<file path="config.mk">
export PLATFORM = ihp-sg13g2
export DESIGN_NAME = tft_window_scheduler_flat
export DESIGN_NICKNAME = d
export VERILOG_FILES = /design/src/rtl/tft_window_scheduler_if.sv /design/src/rtl/tft_window_scheduler.sv /design/src/flat_wrapper.sv
export SDC_FILE = /design/constraint.sdc
export NUM_CORES = 1
export LEC_CHECK = 0
export BUFFER_PORTS_ARGS = -buffer_cell sg13g2_buf_2
export CORE_ASPECT_RATIO = 0.8
export CORE_UTILIZATION = 59
export DETAILED_ROUTE_END_ITERATION = 10
export PLACE_DENSITY = 0.83
export SLEW_MARGIN = 30
export SYNTH_ARGS = -nofsm -noshare
export SYNTH_HDL_FRONTEND = slang
export SYNTH_SLANG_ARGS = --single-unit
</file>
<file path="constraint.sdc">
create_clock -name i_clk -period 1.9 [get_ports i_clk]
set_input_delay 0.38 -clock i_clk [delete_from_list [all_inputs] [get_ports i_clk]]
set_output_delay 0.38 -clock i_clk [all_outputs]
set_load 0.03 [all_outputs]
</file>
<file path="src/rtl/tft_window_scheduler_if.sv">
// tft_window_scheduler_if: window request, pixel stream and byte-driver handshakes
interface tft_window_scheduler_if;
  logic        i_win_valid;
  logic        o_win_ready;
  logic [8:0]  i_win_x0;
  logic [8:0]  i_win_x1;
  logic [8:0]  i_win_y0;
  logic [8:0]  i_win_y1;
  logic        i_pix_valid;
  logic [23:0] i_pix_data;
  logic        o_pix_ready;
  logic        i_abort;
  logic        o_drv_load;
  logic        o_drv_dc;
  logic [7:0]  o_drv_data;
  logic        i_drv_load_comp;
  logic        i_drv_write_comp;
  logic        o_busy;
  logic        o_done;
  logic        o_err;
  logic        o_aborted;
  modport slave (
    input  i_win_valid, i_win_x0, i_win_x1, i_win_y0, i_win_y1,
    input  i_pix_valid, i_pix_data, i_abort, i_drv_load_comp, i_drv_write_comp,
    output o_win_ready, o_pix_ready, o_drv_load, o_drv_dc, o_drv_data,
    output o_busy, o_done, o_err, o_aborted
  );
  modport master (
    output i_win_valid, i_win_x0, i_win_x1, i_win_y0, i_win_y1,
    output i_pix_valid, i_pix_data, i_abort, i_drv_load_comp, i_drv_write_comp,
    input  o_win_ready, o_pix_ready, o_drv_load, o_drv_dc, o_drv_data,
    input  o_busy, o_done, o_err, o_aborted
  );
endinterface

</file>
<file path="src/rtl/tft_window_scheduler.sv">
// tft_window_scheduler: writes one RGB888 window to ILI9488 GRAM through the byte-level SPI driver
module tft_window_scheduler #(
  parameter int H_RES = 320,
  parameter int V_RES = 480
) (
  input logic                   i_clk,
  input logic                   i_rst_n,
  tft_window_scheduler_if.slave bus
);
  typedef enum logic [2:0] {IDLE, HDR_SEND, HDR_WAIT, FETCH, PIX_SEND, PIX_WAIT} state_t;
  state_t      r_state;
  logic [3:0]  r_hdr_idx;
  logic [1:0]  r_byte_idx;
  logic [8:0]  r_x0, r_x1, r_y0, r_y1, r_col, r_row;
  logic [15:0] r_pix_gb;
  logic        r_abort_pend;
  logic        r_drv_load, r_drv_dc, r_pix_ready, r_busy, r_done, r_err, r_aborted, r_win_ready;
  logic [7:0]  r_drv_data;
  logic [3:0]  w_nidx;
  logic [7:0]  w_hdr_byte;
  logic        w_hdr_dc;
  logic        w_win_ok;
  logic        w_last;
  assign w_nidx   = r_hdr_idx + 4'd1;
  assign w_hdr_dc = (w_nidx != 4'd5) && (w_nidx != 4'd10);
  assign w_win_ok = (bus.i_win_x0 <= bus.i_win_x1) && ({1'b0, bus.i_win_x1} < 10'(H_RES)) &&
                    (bus.i_win_y0 <= bus.i_win_y1) && ({1'b0, bus.i_win_y1} < 10'(V_RES));
  assign w_last   = (r_byte_idx == 2'd2) && (r_col == r_x1) && (r_row == r_y1);
  // Byte for the header slot about to be loaded; slot 0 (0x2A) is issued at accept
  always_comb
    case (w_nidx)
      4'd1:    w_hdr_byte = {7'd0, r_x0[8]};
      4'd2:    w_hdr_byte = r_x0[7:0];
      4'd3:    w_hdr_byte = {7'd0, r_x1[8]};
      4'd4:    w_hdr_byte = r_x1[7:0];
      4'd5:    w_hdr_byte = 8'h2B;
      4'd6:    w_hdr_byte = {7'd0, r_y0[8]};
      4'd7:    w_hdr_byte = r_y0[7:0];
      4'd8:    w_hdr_byte = {7'd0, r_y1[8]};
      4'd9:    w_hdr_byte = r_y1[7:0];
      default: w_hdr_byte = 8'h2C;
    endcase
  always_ff @(posedge i_clk or negedge i_rst_n)
    if (!i_rst_n) begin
      r_state      <= IDLE;
      r_hdr_idx    <= 4'd0;
      r_byte_idx   <= 2'd0;
      r_x0         <= 9'd0;
      r_x1         <= 9'd0;
      r_y0         <= 9'd0;
      r_y1         <= 9'd0;
      r_col        <= 9'd0;
      r_row        <= 9'd0;
      r_pix_gb     <= 16'd0;
      r_abort_pend <= 1'b0;
      r_drv_load   <= 1'b0;
      r_drv_dc     <= 1'b0;
      r_drv_data   <= 8'd0;
      r_pix_ready  <= 1'b0;
      r_busy       <= 1'b0;
      r_done       <= 1'b0;
      r_err        <= 1'b0;
      r_aborted    <= 1'b0;
      r_win_ready  <= 1'b1;
    end else begin
      r_done    <= 1'b0;
      r_err     <= 1'b0;
      r_aborted <= 1'b0;
      case (r_state)
        IDLE:
          if (bus.i_win_valid) begin
            if (w_win_ok) begin
              r_x0         <= bus.i_win_x0;
              r_x1         <= bus.i_win_x1;
              r_y0         <= bus.i_win_y0;
              r_y1         <= bus.i_win_y1;
              r_hdr_idx    <= 4'd0;
              r_abort_pend <= 1'b0;
              r_state      <= HDR_SEND;
              r_drv_load   <= 1'b1;
              r_drv_dc     <= 1'b0;
              r_drv_data   <= 8'h2A;
              r_win_ready  <= 1'b0;
              r_busy       <= 1'b1;
            end else
              r_err <= 1'b1;
          end
        HDR_SEND:
          if (bus.i_drv_load_comp) begin
            r_state    <= HDR_WAIT;
            r_drv_load <= 1'b0;
            r_drv_dc   <= 1'b0;
            r_drv_data <= 8'd0;
          end
        HDR_WAIT:
          if (bus.i_drv_write_comp) begin
            if (r_hdr_idx == 4'd10) begin
              r_state     <= FETCH;
              r_col       <= r_x0;
              r_row       <= r_y0;
              r_pix_ready <= 1'b1;
            end else begin
              r_hdr_idx  <= w_nidx;
              r_state    <= HDR_SEND;
              r_drv_load <= 1'b1;
              r_drv_dc   <= w_hdr_dc;
              r_drv_data <= w_hdr_byte;
            end
          end
        FETCH:
          if (bus.i_abort) begin
            r_state     <= IDLE;
            r_pix_ready <= 1'b0;
            r_aborted   <= 1'b1;
            r_busy      <= 1'b0;
            r_win_ready <= 1'b1;
          end else if (bus.i_pix_valid) begin
            r_pix_gb    <= bus.i_pix_data[15:0];
            r_byte_idx  <= 2'd0;
            r_state     <= PIX_SEND;
            r_pix_ready <= 1'b0;
            r_drv_load  <= 1'b1;
            r_drv_dc    <= 1'b1;
            r_drv_data  <= bus.i_pix_data[23:16];
          end
        PIX_SEND: begin
          if (bus.i_abort)
            r_abort_pend <= 1'b1;
          if (bus.i_drv_load_comp) begin
            r_state    <= PIX_WAIT;
            r_drv_load <= 1'b0;
            r_drv_dc   <= 1'b0;
            r_drv_data <= 8'd0;
          end
        end
        PIX_WAIT:
          if (bus.i_drv_write_comp) begin
            // Completing the final byte wins over a pending abort
            if (w_last) begin
              r_state     <= IDLE;
              r_done      <= 1'b1;
              r_busy      <= 1'b0;
              r_win_ready <= 1'b1;
            end else if (r_abort_pend || bus.i_abort) begin
              r_state     <= IDLE;
              r_aborted   <= 1'b1;
              r_busy      <= 1'b0;
              r_win_ready <= 1'b1;
            end else if (r_byte_idx != 2'd2) begin
              r_byte_idx <= r_byte_idx + 2'd1;
              r_state    <= PIX_SEND;
              r_drv_load <= 1'b1;
              r_drv_dc   <= 1'b1;
              r_drv_data <= (r_byte_idx == 2'd0) ? r_pix_gb[15:8] : r_pix_gb[7:0];
            end else begin
              r_col       <= (r_col == r_x1) ? r_x0 : r_col + 9'd1;
              r_row       <= (r_col == r_x1) ? r_row + 9'd1 : r_row;
              r_state     <= FETCH;
              r_pix_ready <= 1'b1;
            end
          end else if (bus.i_abort)
            r_abort_pend <= 1'b1;
        default: begin
          r_state     <= IDLE;
          r_drv_load  <= 1'b0;
          r_drv_dc    <= 1'b0;
          r_drv_data  <= 8'd0;
          r_pix_ready <= 1'b0;
          r_busy      <= 1'b0;
          r_win_ready <= 1'b1;
        end
      endcase
    end
  assign bus.o_win_ready = r_win_ready;
  assign bus.o_pix_ready = r_pix_ready & ~bus.i_abort;
  assign bus.o_drv_load  = r_drv_load;
  assign bus.o_drv_dc    = r_drv_dc;
  assign bus.o_drv_data  = r_drv_data;
  assign bus.o_busy      = r_busy;
  assign bus.o_done      = r_done;
  assign bus.o_err       = r_err;
  assign bus.o_aborted   = r_aborted;
endmodule
</file>
<file path="src/flat_wrapper.sv">
// flat-port wrapper written by rule: the top's interface ports become plain ports
module tft_window_scheduler_flat 
#(
  parameter int H_RES = 320,
  parameter int V_RES = 480
)
  (i_clk, i_rst_n, bus_i_win_valid, bus_i_win_x0, bus_i_win_x1, bus_i_win_y0, bus_i_win_y1, bus_i_pix_valid, bus_i_pix_data, bus_i_abort, bus_i_drv_load_comp, bus_i_drv_write_comp, bus_o_win_ready, bus_o_pix_ready, bus_o_drv_load, bus_o_drv_dc, bus_o_drv_data, bus_o_busy, bus_o_done, bus_o_err, bus_o_aborted);
  tft_window_scheduler_if bus_i ();
  input logic i_clk;
  input logic i_rst_n;
  input wire logic [$bits(bus_i.i_win_valid)-1:0] bus_i_win_valid;
  input wire logic [$bits(bus_i.i_win_x0)-1:0] bus_i_win_x0;
  input wire logic [$bits(bus_i.i_win_x1)-1:0] bus_i_win_x1;
  input wire logic [$bits(bus_i.i_win_y0)-1:0] bus_i_win_y0;
  input wire logic [$bits(bus_i.i_win_y1)-1:0] bus_i_win_y1;
  input wire logic [$bits(bus_i.i_pix_valid)-1:0] bus_i_pix_valid;
  input wire logic [$bits(bus_i.i_pix_data)-1:0] bus_i_pix_data;
  input wire logic [$bits(bus_i.i_abort)-1:0] bus_i_abort;
  input wire logic [$bits(bus_i.i_drv_load_comp)-1:0] bus_i_drv_load_comp;
  input wire logic [$bits(bus_i.i_drv_write_comp)-1:0] bus_i_drv_write_comp;
  output wire logic [$bits(bus_i.o_win_ready)-1:0] bus_o_win_ready;
  output wire logic [$bits(bus_i.o_pix_ready)-1:0] bus_o_pix_ready;
  output wire logic [$bits(bus_i.o_drv_load)-1:0] bus_o_drv_load;
  output wire logic [$bits(bus_i.o_drv_dc)-1:0] bus_o_drv_dc;
  output wire logic [$bits(bus_i.o_drv_data)-1:0] bus_o_drv_data;
  output wire logic [$bits(bus_i.o_busy)-1:0] bus_o_busy;
  output wire logic [$bits(bus_i.o_done)-1:0] bus_o_done;
  output wire logic [$bits(bus_i.o_err)-1:0] bus_o_err;
  output wire logic [$bits(bus_i.o_aborted)-1:0] bus_o_aborted;
  assign bus_i.i_win_valid = bus_i_win_valid;
  assign bus_i.i_win_x0 = bus_i_win_x0;
  assign bus_i.i_win_x1 = bus_i_win_x1;
  assign bus_i.i_win_y0 = bus_i_win_y0;
  assign bus_i.i_win_y1 = bus_i_win_y1;
  assign bus_i.i_pix_valid = bus_i_pix_valid;
  assign bus_i.i_pix_data = bus_i_pix_data;
  assign bus_i.i_abort = bus_i_abort;
  assign bus_i.i_drv_load_comp = bus_i_drv_load_comp;
  assign bus_i.i_drv_write_comp = bus_i_drv_write_comp;
  assign bus_o_win_ready = bus_i.o_win_ready;
  assign bus_o_pix_ready = bus_i.o_pix_ready;
  assign bus_o_drv_load = bus_i.o_drv_load;
  assign bus_o_drv_dc = bus_i.o_drv_dc;
  assign bus_o_drv_data = bus_i.o_drv_data;
  assign bus_o_busy = bus_i.o_busy;
  assign bus_o_done = bus_i.o_done;
  assign bus_o_err = bus_i.o_err;
  assign bus_o_aborted = bus_i.o_aborted;
  tft_window_scheduler #(.H_RES(H_RES), .V_RES(V_RES)) u_core (.i_clk(i_clk), .i_rst_n(i_rst_n), .bus(bus_i));
endmodule
</file>
==> results of run 1 <==
## cells in the final DEF, fill, tap and decap left out, types with 2 or more instances in the layout
| cell type | instances |
|---|---|
| xnor2_1 | 3 |
| nor4_1 | 4 |
| buf_16 | 16 |
| nor2b_1 | 14 |
| nand2_1 | 40 |
| buf_2 | 87 |
| buf_8 | 2 |
| nand3_1 | 24 |
| nand4_1 | 15 |
| nor3_1 | 16 |
| and2_1 | 16 |
| mux2_1 | 62 |
| or4_1 | 4 |
| a21oi_1 | 48 |
| inv_1 | 35 |
| xor2_1 | 15 |
| nor2_2 | 2 |
| a221oi_1 | 6 |
| o21ai_1 | 68 |
| nor4_2 | 3 |
| dfrbpq_1 | 96 |
| and4_1 | 5 |
| or2_1 | 5 |
| and3_1 | 2 |
| nand2b_1 | 27 |
| nor2_1 | 39 |
| a22oi_1 | 34 |
| buf_1 | 62 |
| nor2b_2 | 2 |
| nand3b_1 | 2 |
| a21o_1 | 2 |
## power groups by stage
stage	logic, mW	clock network (mW)	registers, mW
6_report	2.20	1.85	4.18
5_1_grt	2.39	1.93	4.25
4_1_cts	2.16	1.86	4.17
3_5_place_dp	2.13	0	4.19
3_3_place_gp	2.04	0	4.17
2_1_floorplan	1.63	0	4.02
## final cells by class
class,count,area (um^2)
sequential,96,4703
clock buffer,17,749.3
inverter,36,201.4
fill,813,5407
timing repair buffer,150,1263
multi-input combinational,462,5000
## worst reg2reg max path, delay by kind of cell (launching register included)
| kind | cells | stage delay, ps |
|---|---|---|
| buffers and inverters | 5 | 890 |
| AND/OR/NAND/NOR | 2 | 220 |
| flip-flops | 1 | 250 |
| AO/OA/AOI/OAI | 2 | 170 |
## stage by stage
stage	instance area, um^2	instances	hold WS [ps]
6_report	11920	761	276.8
5_1_grt	11920	761	243.5
4_1_cts	11920	761	261.6
3_5_place_dp	11170	744	280.5
3_3_place_gp	11170	744	281.3
2_1_floorplan	10410	646	266.2
## state kept, by name, indices dropped and copies added (netlist names)
| register | flops |
|---|---|
| u_core.bus.o_aborted | 1 |
| u_core.bus.o_busy | 1 |
| u_core.bus.o_done | 1 |
| u_core.bus.o_drv_data | 8 |
| u_core.bus.o_drv_dc | 1 |
| u_core.bus.o_drv_load | 1 |
| u_core.bus.o_err | 1 |
| u_core.bus.o_win_ready | 1 |
| u_core.r_abort_pend | 1 |
| u_core.r_byte_idx | 2 |
| u_core.r_col | 9 |
| u_core.r_hdr_idx | 4 |
| u_core.r_pix_gb | 16 |
| u_core.r_pix_ready | 1 |
| u_core.r_row | 9 |
| u_core.r_state | 3 |
| u_core.r_x0 | 9 |
| u_core.r_x1 | 9 |
| u_core.r_y0 | 9 |
| u_core.r_y1 | 9 |
## worst min path at each step
stage	endpoint
after floorplan	u_core.r_pix_ready
after global placement	u_core.bus.o_drv_data[3]
after detailed placement	u_core.bus.o_drv_data[5]
after CTS	u_core.r_pix_gb[11]
after global routing	u_core.r_pix_gb[6]
final	u_core.r_pix_gb[6]
## logic make-up (layout without fill, tap and decap cells)
group / after synthesis / count (layout)
buffers and inverters: 88 / 203
AND/OR/NAND/NOR: 222 / 222
multiplexers: 63 / 63
flip-flops: 96 / 96
XOR/XNOR: 18 / 18
AO/OA/AOI/OAI: 159 / 159
## per-layer routing
| layer | vias to the layer above | wire (um) | part of all wire, % |
|---|---|---|---|
| Metal2 | 2510 | 11060 | 48 |
| Metal1 | 2579 | - | - |
| Metal3 | 288 | 10280 | 45 |
| Metal5 | - | 148 | 0.65 |
| Metal4 | 23 | 1318 | 5.8 |
==> flow_metrics.tcl, run 1 <==
set metrics [dict create \
    worstPathMaxFanout 8 \
    yosys_warnings 1 \
    hp-start "bus_i_pix_data[6]" \
    switching_power_mw 2.270 \
    period_needed_ps 1632 \
    synth-compound-area-share_pct 14.88 \
    nNetsFinal 830 \
    ys_top_cells_by_count "dfrbpq_1 (96), o21ai_1 (68), mux2_1 (62)" \
    holdCritPathClass "primary input to flop" \
    core_mm2 0.01732 \
    antenna_found_initial 0 \
    period_share_pct 85.91 \
    p_seq_share_pct 50.8 \
    r2r-end "u_core.r_row[0]" \
    reg2reg_slack_ps 270 \
    cts_buffers 17 \
    area_delta_synth_final_pct 14.51 \
    path_delay_family "buffers and inverters" \
    grt_first_pass_wirelength_um 35100 \
    grt_max_degree 17 \
    crit_cells 9 \
    combPwrFrac_pct 26.7 \
    hold_viol 0 \
    synth-simple-area-share_pct 19.48 \
    syn_nets 713 \
    synth_comb_area_leader "simple AND/OR/NAND/NOR gates" \
    synth_flop_cell "dfrbpq_1" \
    slowest_stage "dfrbpq_1" \
    use_metal4_pct 0.2551 \
    antenna_cells 0 \
    syn_area_mm2 0.01041 \
    via_per_inst 7.096 \
    worstPathCellList "buf_1 > nand3b_1 > buf_1 > buf_1 > buf_1 > buf_1 > nor2_1 > o21ai_1 > o21ai_1" \
    cts_root_buffer "buf_8" \
    power-per-cell-area_mw_per_mm2 691.2 \
    yosys-mux-area-fraction_pct 11.18 \
    power.total_mw 8.237 \
    ctsHoldBuffers 0 \
    p_int_mw 5.967 \
    worst_slack_ps 267.6 \
    global_route.usage.metal3_pct 17.59 \
    crit_path_end "u_core.r_row[0]" \
    worstSetupPathType "flop to flop" \
    crit_required_ps 2080 \
    drt-total-wl_um 22810 \
    synth.most_common_cell "dfrbpq_1" \
    setup_violations 0 \
    post_cts_resized 0 \
    io_pins 83 \
    seq_area_frac_synth_pct 45.19 \
    status "complete, but fails checks" \
    postCtsSetupRepairBufs 0 \
    drive_above_1_share_pct 15.24 \
    maxCapViolCount 0 \
    drv_fanout 1 \
    drv_slew 0 \
    dieArea_mm2 0.02822 \
    synthCells 646 \
    tightest_slew_ps 290.4 \
    failed_checks "fanout limit" \
    p_clk_share_pct 22.5 \
    ir_worst_vdd_uv 15670 \
    drtIter0Drc 506 \
    rsz0062_at_grt "false" \
    dp_hpwl_um 17900 \
    max_stage_delay_ps 250 \
    max_slew_margin_pct 88.42 \
    endpoint_kind "flop" \
    ctsHtreeMaxLevel 4 \
    synth_xor_area_share_pct 2.511 \
    grtUsagemetal2_pct 26.45 \
    die_w_um 183.5 \
    clkSinkCount 96 \
    clk_pin_slew_worst_paths_ps 30 \
    grt-ovfl-total 0 \
    synth_top_area_share_pct 45.19 \
    drc_errors 0 \
    clk_latency_ps 300 \
    synthDistinctLibCells 36 \
    fin_util_pct 68.79 \
    crit_path_frequent_cell "buf_1" \
    drtPass1Iterations 5 \
    num_rows 31 \
    portBuffers 82 \
    r2r_cells 9 \
    wl_per_cell_um 29.98 \
    synth-seq-cells 96 \
    gp_congestion 0.5243 \
    regToRegStartpoint "u_core.r_state[1]" \
    chipHeight_um 153.8 \
    avgSynthCellArea_um2 16.11 \
    synth_top_cell_by_area "dfrbpq_1" \
    tritoncts "done" \
    vias 5400 \
    fin_skew_ps 10.90 \
    clock_path_buffers 2 \
    whs_path_depth 2 \
    switching_share_pct 27.56 \
    ant_nets 0 \
    critPathLaunch "u_core.r_state[1]" \
    worstSetupStartpointType "flop" \
    dpl_worst_slack_ps 182.2 \
    initial_utilization_pct 60.08 \
    grt-busiest-layer "Metal2" \
    tns_ps 0 \
    grt_pass1_vias 5237 \
    taps 0 \
    grt_usage_pct 10.84 \
    crit_arrival_ps 1810 \
    fmax_mhz 612.6 \
    p_leak_nw 417.9 \
    synthTopCellsByArea "dfrbpq_1 (45%), mux2_1 (11%), o21ai_1 (5.9%)" \
    crit_buf_inv 5 \
]
(Power assumes the default switching activity.)
==> inputs of run 2 (changes only) <==
--- a/config.mk
+++ b/config.mk
@@ -10,6 +10,7 @@
 export CORE_UTILIZATION = 59
 export DETAILED_ROUTE_END_ITERATION = 10
 export PLACE_DENSITY = 0.83
+export REMOVE_ABC_BUFFERS = 1
 export SLEW_MARGIN = 30
 export SYNTH_ARGS = -nofsm -noshare
 export SYNTH_HDL_FRONTEND = slang
==> flow_metrics.tcl, run 2 (synthesis gave the netlist of run 1 again) <==
set metrics [dict create \
    nNetsFinal 828 \
    p_clk_share_pct 22.6 \
    grt_max_degree 17 \
    hold_viol 0 \
    vias 5325 \
    power-per-cell-area_mw_per_mm2 689.7 \
    max_slew_margin_pct 80.44 \
    cts_root_buffer "buf_8" \
    switching_share_pct 27.27 \
    chipHeight_um 153.8 \
    dieArea_mm2 0.02822 \
    p_leak_nw 423.6 \
    portBuffers 82 \
    die_w_um 183.5 \
    drtIter0Drc 430 \
    holdCritPathClass "primary input to flop" \
    worstPathMaxFanout 8 \
    dpl_worst_slack_ps 4.810 \
    rsz0062_at_grt "false" \
    worstSetupPathType "flop to flop" \
    ir_worst_vdd_uv 10490 \
    drv_slew 0 \
    largest_reg_flops 16 \
    status "complete, but fails checks" \
    drt-total-wl_um 22520 \
    p_seq_share_pct 50.3 \
    clk_latency_ps 300 \
    critPathLaunch "u_core.r_state[1]" \
    crit_arrival_ps 1860 \
    fmax_mhz 591.9 \
    top_register "u_core.r_pix_gb" \
    io_pins 83 \
    placed_area_mm2 0.01116 \
    clkSinkCount 96 \
    wl_per_cell_um 29.67 \
    layout_common_cells "dfrbpq_1 (96), buf_2 (85), o21ai_1 (68)" \
    tns_ps 0 \
    p_int_mw 5.972 \
    final_cell_area_mm2 0.01191 \
    antenna_cells 0 \
    instances_no_fill 759 \
    grt_pass1_vias 5132 \
    via_per_inst 7.016 \
    r2r_cells 6 \
    worstPathCellList "nor2b_2 > nand2_1 > nor3_1 > buf_2 > buf_1 > mux2_1" \
    initial_utilization_pct 60.08 \
    tightest_slew_ps 490.4 \
    antenna_found_initial 0 \
    postCtsSetupRepairBufs 0 \
    dp.cells 742 \
    drive_above_1_share_pct 15.15 \
    num_rows 31 \
    area_delta_synth_final_pct 14.40 \
    clock_path_buffers 2 \
    combPwrFrac_pct 27.2 \
    worstSetupStartpointType "flop" \
    drc_errors 0 \
    core_mm2 0.01732 \
    r2r-end "u_core.r_pix_gb[0]" \
    endpoint_kind "flop" \
    ctsHtreeMaxLevel 4 \
    switching_power_mw 2.239 \
    dp_hpwl_um 17760 \
    period_share_pct 88.92 \
    layout_commonest_cell "dfrbpq_1" \
    cts_buffers 17 \
    period_needed_ps 1689 \
    fillCellCount 794 \
    crit_required_ps 2070 \
    tritoncts "done" \
    worst_slack_ps 210.6 \
    grt-ovfl-total 0 \
    taps 0 \
    grt_usage_pct 10.73 \
    clk_pin_slew_worst_paths_ps 30 \
    reg2reg_slack_ps 210 \
    max_stage_delay_ps 250 \
    drv_fanout 1 \
    drtPass1Iterations 4 \
    crit_path_end "u_core.r_pix_gb[0]" \
    ctsHoldBuffers 0 \
    setup_violations 0 \
    slowest_stage "dfrbpq_1" \
    fin_skew_ps 11.59 \
    failed_checks "fanout limit" \
    maxCapViolCount 0 \
    ant_nets 0 \
    gp_congestion 0.5140 \
    regToRegStartpoint "u_core.r_state[1]" \
    grt_first_pass_wirelength_um 34780 \
    post_cts_resized 0 \
    fin_util_pct 68.73 \
]
run 2: routing by layer:
| metal | wire length [um] | global-route usage [%] |
|---|---|---|
| Metal4 | 1580 | 0.4145 |
| Metal2 | 11570 | 27.74 |
| Metal5 | 4 | 0 |
| Metal3 | 9370 | 16.10 |
run 2: through the flow:
stage | power (mW) | hold WS [ps]
5_1_grt | 8.565 | 241.4
3_5_place_dp | 6.314 | 281.7
6_report | 8.212 | 276.2
3_3_place_gp | 6.194 | 275.7
2_1_floorplan | 5.511 | 266.2
4_1_cts | 8.196 | 249.8
run 2: power by group through the flow:
stage | Combinational [mW] | Clock, mW | Sequential (mW)
global placement | 2.08 | 0 | 4.12
floorplan | 1.40 | 0 | 4.11
global route | 2.44 | 1.93 | 4.20
finish | 2.23 | 1.85 | 4.13
detailed placement | 2.17 | 0 | 4.15
CTS | 2.20 | 1.87 | 4.13
run 2: area by class of cell:
class,instances,area [um^2],area share [%]
Inverter,36,201.4,1.692
Multi-Input combinational cell,462,5000,42.00
Clock buffer,17,749.3,6.294
Sequential cell,96,4703,39.50
Timing Repair Buffer,148,1252,10.52
run 2: critical path: cells and delay by family, from the launching register on:
family	cells	cell delay [ps]
buffers and inverters	2	460
and+or+nand+nor	3	630
muxes	1	220
DFF	1	250
run 2: worst min path at each step:
stage / slack [ps] / to / startpoint / cells after the start
floorplan: 270 / u_core.r_pix_ready / u_core.r_pix_ready / 2
global placement: 280 / u_core.bus.o_busy / u_core.bus.o_busy / 2
detailed placement: 280 / u_core.bus.o_drv_data[5] / u_core.bus.o_drv_data[5] / 2
CTS: 250 / u_core.r_pix_gb[13] / bus_i_pix_data[13] / 2
global route: 240 / u_core.r_pix_gb[9] / bus_i_pix_data[9] / 2
finish: 280 / u_core.r_pix_gb[13] / bus_i_pix_data[13] / 2
==> inputs of run 3 (changes only) <==
--- a/config.mk
+++ b/config.mk
@@ -7,9 +7,9 @@
 export LEC_CHECK = 0
 export BUFFER_PORTS_ARGS = -buffer_cell sg13g2_buf_2
 export CORE_ASPECT_RATIO = 0.8
-export CORE_UTILIZATION = 59
+export CORE_UTILIZATION = 45
 export DETAILED_ROUTE_END_ITERATION = 10
-export PLACE_DENSITY = 0.83
+export PLACE_DENSITY = 0.66
 export REMOVE_ABC_BUFFERS = 1
 export SLEW_MARGIN = 30
 export SYNTH_ARGS = -nofsm -noshare
==> flow_metrics.tcl, run 3 (synthesis gave the netlist of run 1 again) <==
set metrics [dict create \
    crit_path_frequent_cell "buf_1" \
    setup_violations 0 \
    worstPathMaxFanout 8 \
    wl_per_cell_um 29.65 \
    ant_nets 0 \
    layout_commonest_cell "dfrbpq_1" \
    drv_slew 0 \
    drtIter0Drc 263 \
    status "complete, but fails checks" \
    die_w_um 205.0 \
    tightest_slew_ps 309.1 \
    worstSetupStartpointType "flop" \
    r2r_cells 6 \
    reg2reg_slack_ps 290 \
    taps 0 \
    ir_worst_vdd_uv 7963 \
    cts_buffers 17 \
    rsz0062_at_grt "false" \
    period_share_pct 84.60 \
    clkSinkCount 96 \
    final_cell_area_mm2 0.01194 \
    chipHeight_um 171.0 \
    drtPass1Iterations 4 \
    p_leak_nw 724.1 \
    max_stage_delay_ps 250 \
    layout_common_cells "dfrbpq_1 (96), buf_2 (88), o21ai_1 (68)" \
    io_pins 83 \
    gp_congestion 0.4929 \
    clk_latency_ps 300 \
    grt_first_pass_wirelength_um 34450 \
    nNetsFinal 832 \
    fillCellCount 1266 \
    initial_utilization_pct 46.43 \
    drive_above_1_share_pct 15.47 \
    via_per_inst 6.633 \
    area_delta_synth_final_pct 14.73 \
    top_register "u_core.r_pix_gb" \
    postCtsSetupRepairBufs 0 \
    period_needed_ps 1607 \
    crit_required_ps 2080 \
    grt_usage_pct 8.698 \
    maxCapViolCount 0 \
    failed_checks "fanout limit" \
    slowest_stage "nand2b_1" \
    clk_pin_slew_worst_paths_ps 30 \
    post_cts_resized 0 \
    drv_fanout 1 \
    tritoncts "done" \
    ctsHoldBuffers 0 \
    num_rows 35 \
    whs_path_depth 2 \
    holdCritPathClass "primary input to flop" \
    crit_arrival_ps 1780 \
    fmax_mhz 622.1 \
    grt_max_degree 17 \
    hold_viol 0 \
    dp_hpwl_um 18510 \
    power-per-cell-area_mw_per_mm2 684.8 \
    drt-total-wl_um 22620 \
    power.total_mw 8.176 \
    worstSetupPathType "flop to flop" \
    worstPathCellList "buf_1 > nor2_1 > nand2b_1 > o21ai_1 > buf_1 > mux2_1" \
    cts_root_buffer "buf_8" \
    fin_skew_ps 9.101 \
    largest_reg_flops 16 \
    grt-ovfl-total 0 \
    endpoint_kind "flop" \
    placed_area_mm2 0.01119 \
    portBuffers 82 \
    ctsHtreeMaxLevel 4 \
    grt_pass1_vias 5110 \
    core_mm2 0.02242 \
    antenna_found_initial 0 \
    clock_path_buffers 2 \
    antenna_cells 0 \
    max_slew_margin_pct 87.67 \
    drc_errors 0 \
    dieArea_mm2 0.03506 \
    vias 5061 \
]
==> run 3: through the flow <==
stage               setup TNS [ps]  setup slack [ps]  std cells  utilization [%]  hold WS [ps]
finish                           0             292.6        763            53.27         267.9
global route                     0             127.3        763            53.27         225.8
CTS                              0             306.5        763            53.27         250.2
detailed placement               0             88.06        746            49.92         283.4
global placement                 0             105.5        746            49.92         279.9
floorplan                   -49490             -1181        594                -         266.2
==> run 3: area by class of cell <==
class	count	area, um^2	area share [%]
Multi-Input combinational cell	462	5000	41.88
Sequential cell	96	4703	39.39
Timing Repair Buffer	152	1286	10.77
Clock buffer	17	749.3	6.276
Inverter	36	201.4	1.687
==> run 3: power by group <==
group | switching [mW] | total, mW | internal (mW)
registers | 0.423 | 4.12 | 3.70
clock network | 0.593 | 1.85 | 1.26
logic | 1.19 | 2.21 | 1.02
==> run 3: path summary, 6_finish.rpt <==
path                              startpoint                       end
setup / recovery           u_core.r_state[0]  u_core.bus.o_drv_data[6]
hold / removal             bus_i_pix_data[9]        u_core.r_pix_gb[9]
setup reg to reg           u_core.r_state[0]  u_core.bus.o_drv_data[6]
hold reg to reg            u_core.bus.o_busy         u_core.bus.o_busy
max in group asynchronous            i_rst_n            u_core.r_y1[0]
min in group asynchronous            i_rst_n       u_core.r_pix_gb[13]
==> run 3: per-layer routing <==
| metal | wire length [um] | track usage, % |
|---|---|---|
| Metal5 | 17 | 0 |
| Metal4 | 878 | 0.1427 |
| Metal3 | 10900 | 14.93 |
| Metal2 | 10830 | 20.30 |
==> run 3: worst max-delay path, delay by kind of cell, from the launching register on <==
kind	cells	cell delay, ps
AOI/OAI and AO/OA	1	170
and+or+nand+nor	2	480
muxes	1	210
buffers and inverters	2	390
DFF	1	220
